<file path="config.mk">
export PLATFORM = asap7
export DESIGN_NAME = alu_seq
export DESIGN_NICKNAME = d
export VERILOG_FILES = /design/src/rtl/alu_seq_pkg.sv /design/src/rtl/alu_seq_shifter.sv /design/src/rtl/alu_seq.sv
export SDC_FILE = /design/constraint.sdc
export NUM_CORES = 1
export LEC_CHECK = 0
export BUFFER_PORTS_ARGS = -buffer_cell BUFx2_ASAP7_75t_R
export CAP_MARGIN = 15
export CORE_UTILIZATION = 30
export CORNER = TC
export CTS_BUF_LIST = BUFx4_ASAP7_75t_R
export CTS_CLUSTER_DIAMETER = 5
export CTS_CLUSTER_SIZE = 28
export DETAILED_ROUTE_END_ITERATION = 12
export HOLD_SLACK_MARGIN = 5.0
export PLACE_DENSITY_LB_ADDON = 0.3
export SYNTH_ARGS = -nofsm -noshare
export SYNTH_HDL_FRONTEND = slang
export SYNTH_SLANG_ARGS = --single-unit
</file>
<file path="constraint.sdc">
# times in ps, capacitances in fF
create_clock -name clk -period 680 [get_ports clk]
set_input_delay 68 -clock clk [delete_from_list [all_inputs] [get_ports clk]]
set_output_delay 68 -clock clk [all_outputs]
set_load 2 [all_outputs]
</file>
<file path="src/rtl/alu_seq_pkg.sv">
// alu_seq shared definitions: opcodes,
// FSM states and shifter modes.
package alu_seq_pkg;

  localparam logic [5:0] OP_ADC = 6'b010000;
  localparam logic [5:0] OP_SBB = 6'b010001;
  localparam logic [5:0] OP_EQ  = 6'b100000;
  localparam logic [5:0] OP_NE  = 6'b100001;
  localparam logic [5:0] OP_LE  = 6'b100010;
  localparam logic [5:0] OP_GT  = 6'b100011;
  localparam logic [5:0] OP_LLS = 6'b110000;
  localparam logic [5:0] OP_LRS = 6'b110001;
  localparam logic [5:0] OP_ARS = 6'b110010;

  typedef enum logic {
    IDLE,
    SHIFT
  } state_t;

  // Encoded to match op[1:0] of the shift opcodes
  typedef enum logic [1:0] {
    SH_LL = 2'd0,
    SH_LR = 2'd1,
    SH_AR = 2'd2
  } sh_mode_t;

  function automatic logic is_shift(
    input logic [5:0] op
  );
    return (op == OP_LLS) ||
           (op == OP_LRS) ||
           (op == OP_ARS);
  endfunction

endpackage

</file>
<file path="src/rtl/alu_seq_shifter.sv">
// alu_seq iterative shifter: one bit per
// cycle, done pulses with the final value.
module alu_seq_shifter
  import alu_seq_pkg::*;
#(
  parameter int WIDTH = 32,
  localparam int SHW = $clog2(WIDTH)
) (
  input  logic             clk,
  input  logic             rst,
  input  logic             start,
  input  sh_mode_t         mode,
  input  logic [WIDTH-1:0] a,
  input  logic [SHW-1:0]   amt,
  output logic             busy,
  output logic             done,
  output logic [WIDTH-1:0] res
);

  localparam logic [SHW-1:0] ONE = SHW'(1);

  logic [WIDTH-1:0] work;
  logic [WIDTH-1:0] nxt;
  logic [SHW-1:0]   cnt;
  sh_mode_t         mode_q;

  always_comb begin
    nxt = work;
    case (mode_q)
      SH_LL:   nxt = {work[WIDTH-2:0], 1'b0};
      SH_LR:   nxt = {1'b0, work[WIDTH-1:1]};
      default: nxt = {work[WIDTH-1],
                      work[WIDTH-1:1]};
    endcase
  end

  assign done = busy & (cnt == ONE);
  assign res  = nxt;

  always_ff @(posedge clk or posedge rst) begin
    if (rst) begin
      work   <= '0;
      cnt    <= '0;
      mode_q <= SH_LL;
      busy   <= 1'b0;
    end else if (start) begin
      work   <= a;
      cnt    <= amt;
      mode_q <= mode;
      busy   <= 1'b1;
    end else if (busy) begin
      work <= nxt;
      cnt  <= cnt - ONE;
      if (cnt == ONE) busy <= 1'b0;
    end
  end

endmodule

</file>
<file path="src/rtl/alu_seq.sv">
// Registered ALU with persistent carry,
// valid/ready handshakes and serial shifts.
module alu_seq
  import alu_seq_pkg::*;
#(
  parameter int WIDTH = 32,
  localparam int SHW = $clog2(WIDTH)
) (
  input  logic             clk,
  input  logic             rst,
  input  logic             in_valid,
  output logic             in_ready,
  input  logic [5:0]       op,
  input  logic [WIDTH-1:0] a,
  input  logic [WIDTH-1:0] b,
  output logic             out_valid,
  input  logic             out_ready,
  output logic [WIDTH-1:0] result,
  output logic             op_err,
  output logic             flag_c,
  output logic             flag_z,
  output logic             flag_n
);

  state_t state, state_n;

  logic             acc;
  logic             sh_big;
  logic             sh_zero;
  logic             multi;
  logic             sh_start;
  logic             sh_busy;
  logic             sh_done;
  logic [WIDTH-1:0] sh_res;

  logic [WIDTH:0]   sum;
  logic [WIDTH:0]   dif;
  logic [WIDTH-1:0] alu_res;
  logic             alu_err;
  logic             c_upd;
  logic             c_nxt;

  logic             wr_en;
  logic [WIDTH-1:0] wr_res;
  logic             wr_err;

  assign in_ready = (state == IDLE) & ~sh_busy
                  & (~out_valid | out_ready);
  assign acc      = in_valid & in_ready;

  assign sh_big   = |b[WIDTH-1:SHW];
  assign sh_zero  = (b == '0);
  assign multi    = is_shift(op) & ~sh_big
                  & ~sh_zero;
  assign sh_start = acc & multi;

  // Carry-in is the flag as of the accept edge
  assign sum = {1'b0, a} + {1'b0, b}
             + {{WIDTH{1'b0}}, flag_c};
  assign dif = {1'b0, a} - {1'b0, b}
             - {{WIDTH{1'b0}}, flag_c};

  always_comb begin
    alu_res = '0;
    alu_err = 1'b0;
    c_upd   = 1'b0;
    c_nxt   = flag_c;
    unique case (1'b1)
      (op == OP_ADC): begin
        alu_res = sum[WIDTH-1:0];
        c_upd   = 1'b1;
        c_nxt   = sum[WIDTH];
      end
      (op == OP_SBB): begin
        alu_res = dif[WIDTH-1:0];
        c_upd   = 1'b1;
        c_nxt   = dif[WIDTH];
      end
      (op == OP_EQ): alu_res = WIDTH'(a == b);
      (op == OP_NE): alu_res = WIDTH'(a != b);
      (op == OP_LE): alu_res = WIDTH'(a <= b);
      (op == OP_GT): alu_res = WIDTH'(a > b);
      (op == OP_LLS),
      (op == OP_LRS):
        alu_res = sh_zero ? a : '0;
      (op == OP_ARS):
        alu_res = sh_zero ? a
                : {WIDTH{a[WIDTH-1]}};
      default: alu_err = 1'b1;
    endcase
  end

  assign wr_en  = sh_done | (acc & ~multi);
  assign wr_res = sh_done ? sh_res : alu_res;
  assign wr_err = ~sh_done & alu_err;

  always_comb begin
    state_n = state;
    unique case (state)
      IDLE:  if (sh_start) state_n = SHIFT;
      SHIFT: if (sh_done) state_n = IDLE;
      default: state_n = IDLE;
    endcase
  end

  alu_seq_shifter #(
    .WIDTH(WIDTH)
  ) u_shifter (
    .clk  (clk),
    .rst  (rst),
    .start(sh_start),
    .mode (sh_mode_t'(op[1:0])),
    .a    (a),
    .amt  (b[SHW-1:0]),
    .busy (sh_busy),
    .done (sh_done),
    .res  (sh_res)
  );

  always_ff @(posedge clk or posedge rst) begin
    if (rst) begin
      state     <= IDLE;
      out_valid <= 1'b0;
      result    <= '0;
      op_err    <= 1'b0;
      flag_c    <= 1'b0;
      flag_z    <= 1'b0;
      flag_n    <= 1'b0;
    end else begin
      state <= state_n;
      if (wr_en) begin
        out_valid <= 1'b1;
        result    <= wr_res;
        op_err    <= wr_err;
        if (!wr_err) begin
          flag_z <= (wr_res == '0);
          flag_n <= wr_res[WIDTH-1];
        end
        if (c_upd & ~sh_done) flag_c <= c_nxt;
      end else if (out_ready) begin
        out_valid <= 1'b0;
      end
    end
  end

endmodule

</file>
==> flow_summary.yaml, run 1 <==
outcome:
  status: "complete, no violations"
timing:
  whs_ps: 8.75
  final_max_slew_viol_count: 0
  grt_setup_unrepaired: "false"
  skew_ps: 4.90
  tightest_slew_ps: 158
  period_needed_ps: 614
  fin_crit_sh_pct: 90.2
  hold_viol: 0
  slew-limit-headroom_pct: 50.6
  setup_ws_ps: 66.5
  setup_violations: 0
  fmax_ghz: 1.63
  finalSetupTns_ps: 0
synth:
  synthCells: 1534
  avgSynthCellArea_um2: 0.116
  ys_types: 52
  syn_area_um2: 178
  ys_warn_count: 1
  post-synth-top-count-cell: "AO21x1"
  ys_seq_area_share_pct: 16.6
  synth_top_area_share_pct: 16.6
  async_reset_ff_share_pct: 100
  yosys.area.top_type: "DFFASRHQNx1"
  ys_seq_elements: 78
  synth_top_cells_by_count: "AO21x1 (160), INVx1 (159), AND2x2 (114), NAND2x1 (87), BUFx2 (82)"
  yosys-top-cells-area: "DFFASRHQNx1 (17%), AO21x1 (7.9%), XNOR2x2 (7.2%), AND2x2 (5.6%), NAND2x1 (4.3%)"
  synth-main-ff-cell: "DFFASRHQNx1"
global_routing:
  grt_pass1_vias: 13271
  track_usage_pct: 9.21
  grt_first_pass_wirelength_um: 8060
  gr-total-overflow: 0
  grt_max_degree: 52
die:
  die_area_um2: 694
  die_h_um: 26.3
  io_pins: 112
  die_x_um: 26.3
  start_util_pct: 30.4
  coreArea_um2: 584
  row_count: 89
clock_network:
  cts_buffer_depth: 2
  cts_setup_buffers: 0
  cts_tree: "built"
  cts_resized: 0
  clk_latency_ps: 66
  ctsHoldBuffers: 0
  cts_max_level: 3
  cts.sinks: 78
  cts_buffers: 9
  cts.clk_slew.worst_paths_ps: 28
  root_buffer: "BUFx4"
drt:
  wl_per_cell_um: 3.02
  dr.first_iter.drc_count: 326
  drtAntennaViolNets: 0
  num_vias: 15594
  drc: 0
  first_pass_iters: 6
  vias_per_cell: 8.48
  wirelength_um: 5560
finish:
  drive_above_1_share_pct: 36.2
  finalNonFillerCells: 1840
  multi_input_area_um2: 133
  nets: 1735
  ff_latch_area_um2: 29.6
  fillCellCount: 2851
  num_antenna_cells: 0
  final_area_um2: 190
  area_delta_synth_final_pct: 7.01
worst_setup_path:
  r2r-end: "flag_z"
  cp_slowest_cell: "DFFASRHQNx1"
  end_kind: "register"
  r2r_cells: 14
  crit_arrival_ps: 662
  cp.required_ps: 729
  crit_buf_inv: 1
  critical-path-top-delay-family: "compound AO/OA/AOI/OAI gates"
  startpoint_type: "register"
  cp_max_fo: 5
  r2r_setup_slack_ps: 66
  cp-startpoint: "flag_c"
  slowest_delay_ps: 59
  r2r_start: "flag_c"
  cp_cell_sequence: "INVx1 > FAx1 > FAx1 > MAJx2 > AO222x2 > AO32x1 > XOR2x2 > OA211x2 > AO22x1 > AND5x2 > AND5x2 > AND5x1 > AND5x1 > AO32x2"
  criticalPathCategory: "register to register"
placement:
  pre_cts_slack_ps: 35.8
  portBuffers: 111
  place_area_um2: 188
  dp_cells: 1824
  dp_hpwl_um: 4490
  routabilityCongestion: 0.624
hold_path:
  hold_path_depth: 2
  holdCritPathClass: "input pin to register"
  holdPathEnd: "out_valid"
  holdCritStartpoint: "out_ready"
pwr:
  p_leak_uw: 0.155
  power_density_nw_per_um2: 2180
  max-vdd-ir-drop_uv: 1070
flow_run:
  cap_viol_max_count: 0
per-layer routing:
| metal | routed length [um] | track usage (%) |
|---|---|---|
| M6 | 0 | 0 |
| M4 | 618 | 2.02 |
| M2 | 2170 | 22.9 |
| M7 | 0 | 0 |
| M5 | 135 | 1.72 |
| M3 | 2640 | 18.0 |
stage by stage:
stage          utilization [%]  total power (uW)
5_1_grt                   32.6               429
2_1_floorplan                -               293
4_1_cts                   32.6               414
6_report                  32.6               414
3_3_place_gp              32.2               328
3_5_place_dp              32.2               329
final cells by class:
type	count	share of cell area [%]
clock buffers	9	0.483
clock inverters	7	0.583
inverters	159	3.67
multi-input cells	1196	69.8
flip-flops and latches	78	15.5
well taps	178	2.73
tie cells	78	1.79
repair buffers	135	5.36
cell families after synthesis:
| kind of cell | Yosys count | share of synthesized area [%] |
|---|---|---|
| DFF | 78 | 16.6 |
| adders and majority gates | 56 | 4.31 |
| buffers and inverters | 259 | 8.61 |
| and+or+nand+nor | 547 | 28.6 |
| xor gates and xnor gates | 114 | 10.3 |
| other | 1 | 0.0246 |
| AOI/OAI and AO/OA | 479 | 31.5 |
state kept, by name, indices dropped and copies added (netlist names):
name	flops
flag_c	1
flag_n	1
flag_z	1
op_err	1
out_valid	1
result	32
state	1
u_shifter.busy	1
u_shifter.cnt	5
u_shifter.mode_q	2
u_shifter.work	32
power breakdown:
group | internal [uW] | leakage, uW | switching, uW | total, uW
combinational | 109 | 0.141 | 136 | 245
clock | 30.0 | 0.00190 | 56.6 | 86.7
sequential | 82.5 | 0.0122 | 0.00000000000000415 | 82.5
cell usage in the layout (no fill, tap or decap), types with 47 or more instances in the layout:
cell type	count
AND3x1	74
DFFASRHQNx1	78
OR3x1	66
OAI21x1	47
TIEHIx1	78
XNOR2x2	80
AND2x2	114
MAJx2	51
NAND2x1	87
INVx1	158
OA21x2	62
BUFx2	111
AO21x1	160
NOR2x1	80
how the worst max path moves through the flow:
stage | end | slack (ps) | depth (start not counted)
4_1_cts | flag_z | 62 | 14
6_report | flag_z | 66 | 14
3_3_place_gp | flag_z | 43 | 15
2_1_floorplan | flag_z | 98 | 14
3_5_place_dp | flag_z | 36 | 15
5_1_grt | flag_z | 48 | 14
Power figures use the tool's default switching activity.
==> run 2: changes to the inputs <==
--- a/config.mk
+++ b/config.mk
@@ -14,7 +14,8 @@
 export CTS_CLUSTER_SIZE = 28
 export DETAILED_ROUTE_END_ITERATION = 12
 export HOLD_SLACK_MARGIN = 5.0
-export PLACE_DENSITY_LB_ADDON = 0.3
+export PLACE_DENSITY = 0.44
 export SYNTH_ARGS = -nofsm -noshare
 export SYNTH_HDL_FRONTEND = slang
 export SYNTH_SLANG_ARGS = --single-unit
+export TNS_END_PERCENT = 20
==> flow_summary.yaml, run 2 (synthesis results as in run 1) <==
outcome:
  status: "complete, no violations"
timing:
  slew-limit-headroom_pct: 36.6
  setup_ws_ps: 56.5
  final_max_slew_viol_count: 0
  fmax_ghz: 1.60
  period_needed_ps: 624
  skew_ps: 5.53
  setup_violations: 0
  grt_setup_unrepaired: "false"
  hold_viol: 0
  finalSetupTns_ps: 0
  tightest_slew_ps: 203
  whs_ps: 19.6
  fin_crit_sh_pct: 91.7
pwr:
  max-vdd-ir-drop_uv: 866
  p_total_uw: 424
  p_leak_uw: 0.156
  power_density_nw_per_um2: 2220
drt:
  num_vias: 15868
  wirelength_um: 6130
  wl_per_cell_um: 3.32
  drc: 0
  dr.first_iter.drc_count: 385
  drtAntennaViolNets: 0
  first_pass_iters: 4
  vias_per_cell: 8.60
global_routing:
  grt_max_degree: 45
  gr-total-overflow: 0
  grt_pass1_vias: 13364
  track_usage_pct: 10.3
  grt_first_pass_wirelength_um: 8650
finish:
  finalNonFillerCells: 1845
  area_delta_synth_final_pct: 7.51
  final_common_cell: "AO21x1"
  fillCellCount: 2994
  largestRegisters: "result: 32 flops, u_shifter.work: 32 flops, u_shifter.cnt: 5 flops"
  num_antenna_cells: 0
  drive_above_1_share_pct: 36.4
  final_cell_mix: "AO21x1 (160), INVx1 (158), AND2x2 (114)"
  nets: 1740
clock_network:
  ctsHoldBuffers: 1
  cts.sinks: 78
  cts_resized: 0
  cts_buffer_depth: 2
  cts.clk_slew.worst_paths_ps: 30
  clk_latency_ps: 72
  root_buffer: "BUFx4"
  cts_buffers: 9
  cts_max_level: 3
  cts_setup_buffers: 0
  cts_tree: "built"
die:
  die_x_um: 26.3
  start_util_pct: 30.4
  row_count: 89
  coreArea_um2: 584
  die_area_um2: 694
  die_h_um: 26.3
  io_pins: 112
worst_setup_path:
  cp.required_ps: 736
  slowest_delay_ps: 59
  cp_slowest_cell: "DFFASRHQNx1"
  crit_buf_inv: 1
  criticalPathCategory: "register to register"
  critical-path-top-delay-family: "compound AO/OA/AOI/OAI gates"
  end_kind: "register"
  crit_arrival_ps: 679
  startpoint_type: "register"
  cp_max_fo: 5
  cp_cell_sequence: "INVx1 > FAx1 > FAx1 > MAJx2 > AO222x2 > AO32x1 > XOR2x2 > OA211x2 > AO22x1 > AND5x2 > AND5x2 > AND5x1 > AND5x1 > AO32x2"
placement:
  routabilityCongestion: 0.620
  pre_cts_slack_ps: 28.8
  dp_cells: 1828
  portBuffers: 111
  dp_hpwl_um: 4920
flow_run:
  cap_viol_max_count: 0
hold_path:
  holdCritPathClass: "input pin to register"
[run 2: path summary, 6_finish.rpt]
kind	from	slack (ps)	depth (start not counted)	endpoint
setup reg to reg	flag_c	56	14	flag_z
setup / recovery	flag_c	56	14	flag_z
max in group asynchronous	rst	521	3	u_shifter.work[31]
hold / removal	out_ready	20	3	out_valid
hold reg to reg	state	56	1	state
min in group asynchronous	rst	23	2	result[15]
[run 2: per-stage QoR]
step | util, % | area, um^2
2_1_floorplan | - | 181
3_5_place_dp | 32.3 | 189
4_1_cts | 32.7 | 191
3_3_place_gp | 32.3 | 189
6_report | 32.7 | 191
5_1_grt | 32.7 | 191
[run 2: metal layers]
layer | routed length, um | up-vias | global-route usage [%] | part of all wire, %
M1 | - | 5664 | - | -
M2 | 2650 | 9153 | 26.0 | 43
M3 | 2900 | 963 | 20.2 | 47
M4 | 460 | 88 | 1.87 | 7.5
M5 | 119 | 0 | 1.64 | 1.9
M6 | 0 | 0 | 0 | 0
M7 | 0 | - | 0 | 0
[run 2: power breakdown]
part / internal, uW / switching [uW]
registers: 82.5 / 0.00000000000000402
logic: 110 / 138
clock network: 31.0 / 62.2
[run 2: tightest hold or removal path, delay by kind of cell]
kind | cells | cell delay [ps]
compound gates | 1 | 9
buf+inv | 2 | 31
[run 2: cell type report]
type                            count  area (um^2)  area share [%]
Clock buffer                        9        0.919           0.481
Clock inverter                      7         1.40           0.733
Inverter                          159         6.97            3.65
Multi-Input combinational cell   1196          133            69.5
Sequential cell                    78         29.6            15.5
Tap cell                          178         5.19            2.72
Tie cell                           78         3.41            1.79
Timing Repair Buffer              140         10.8            5.65
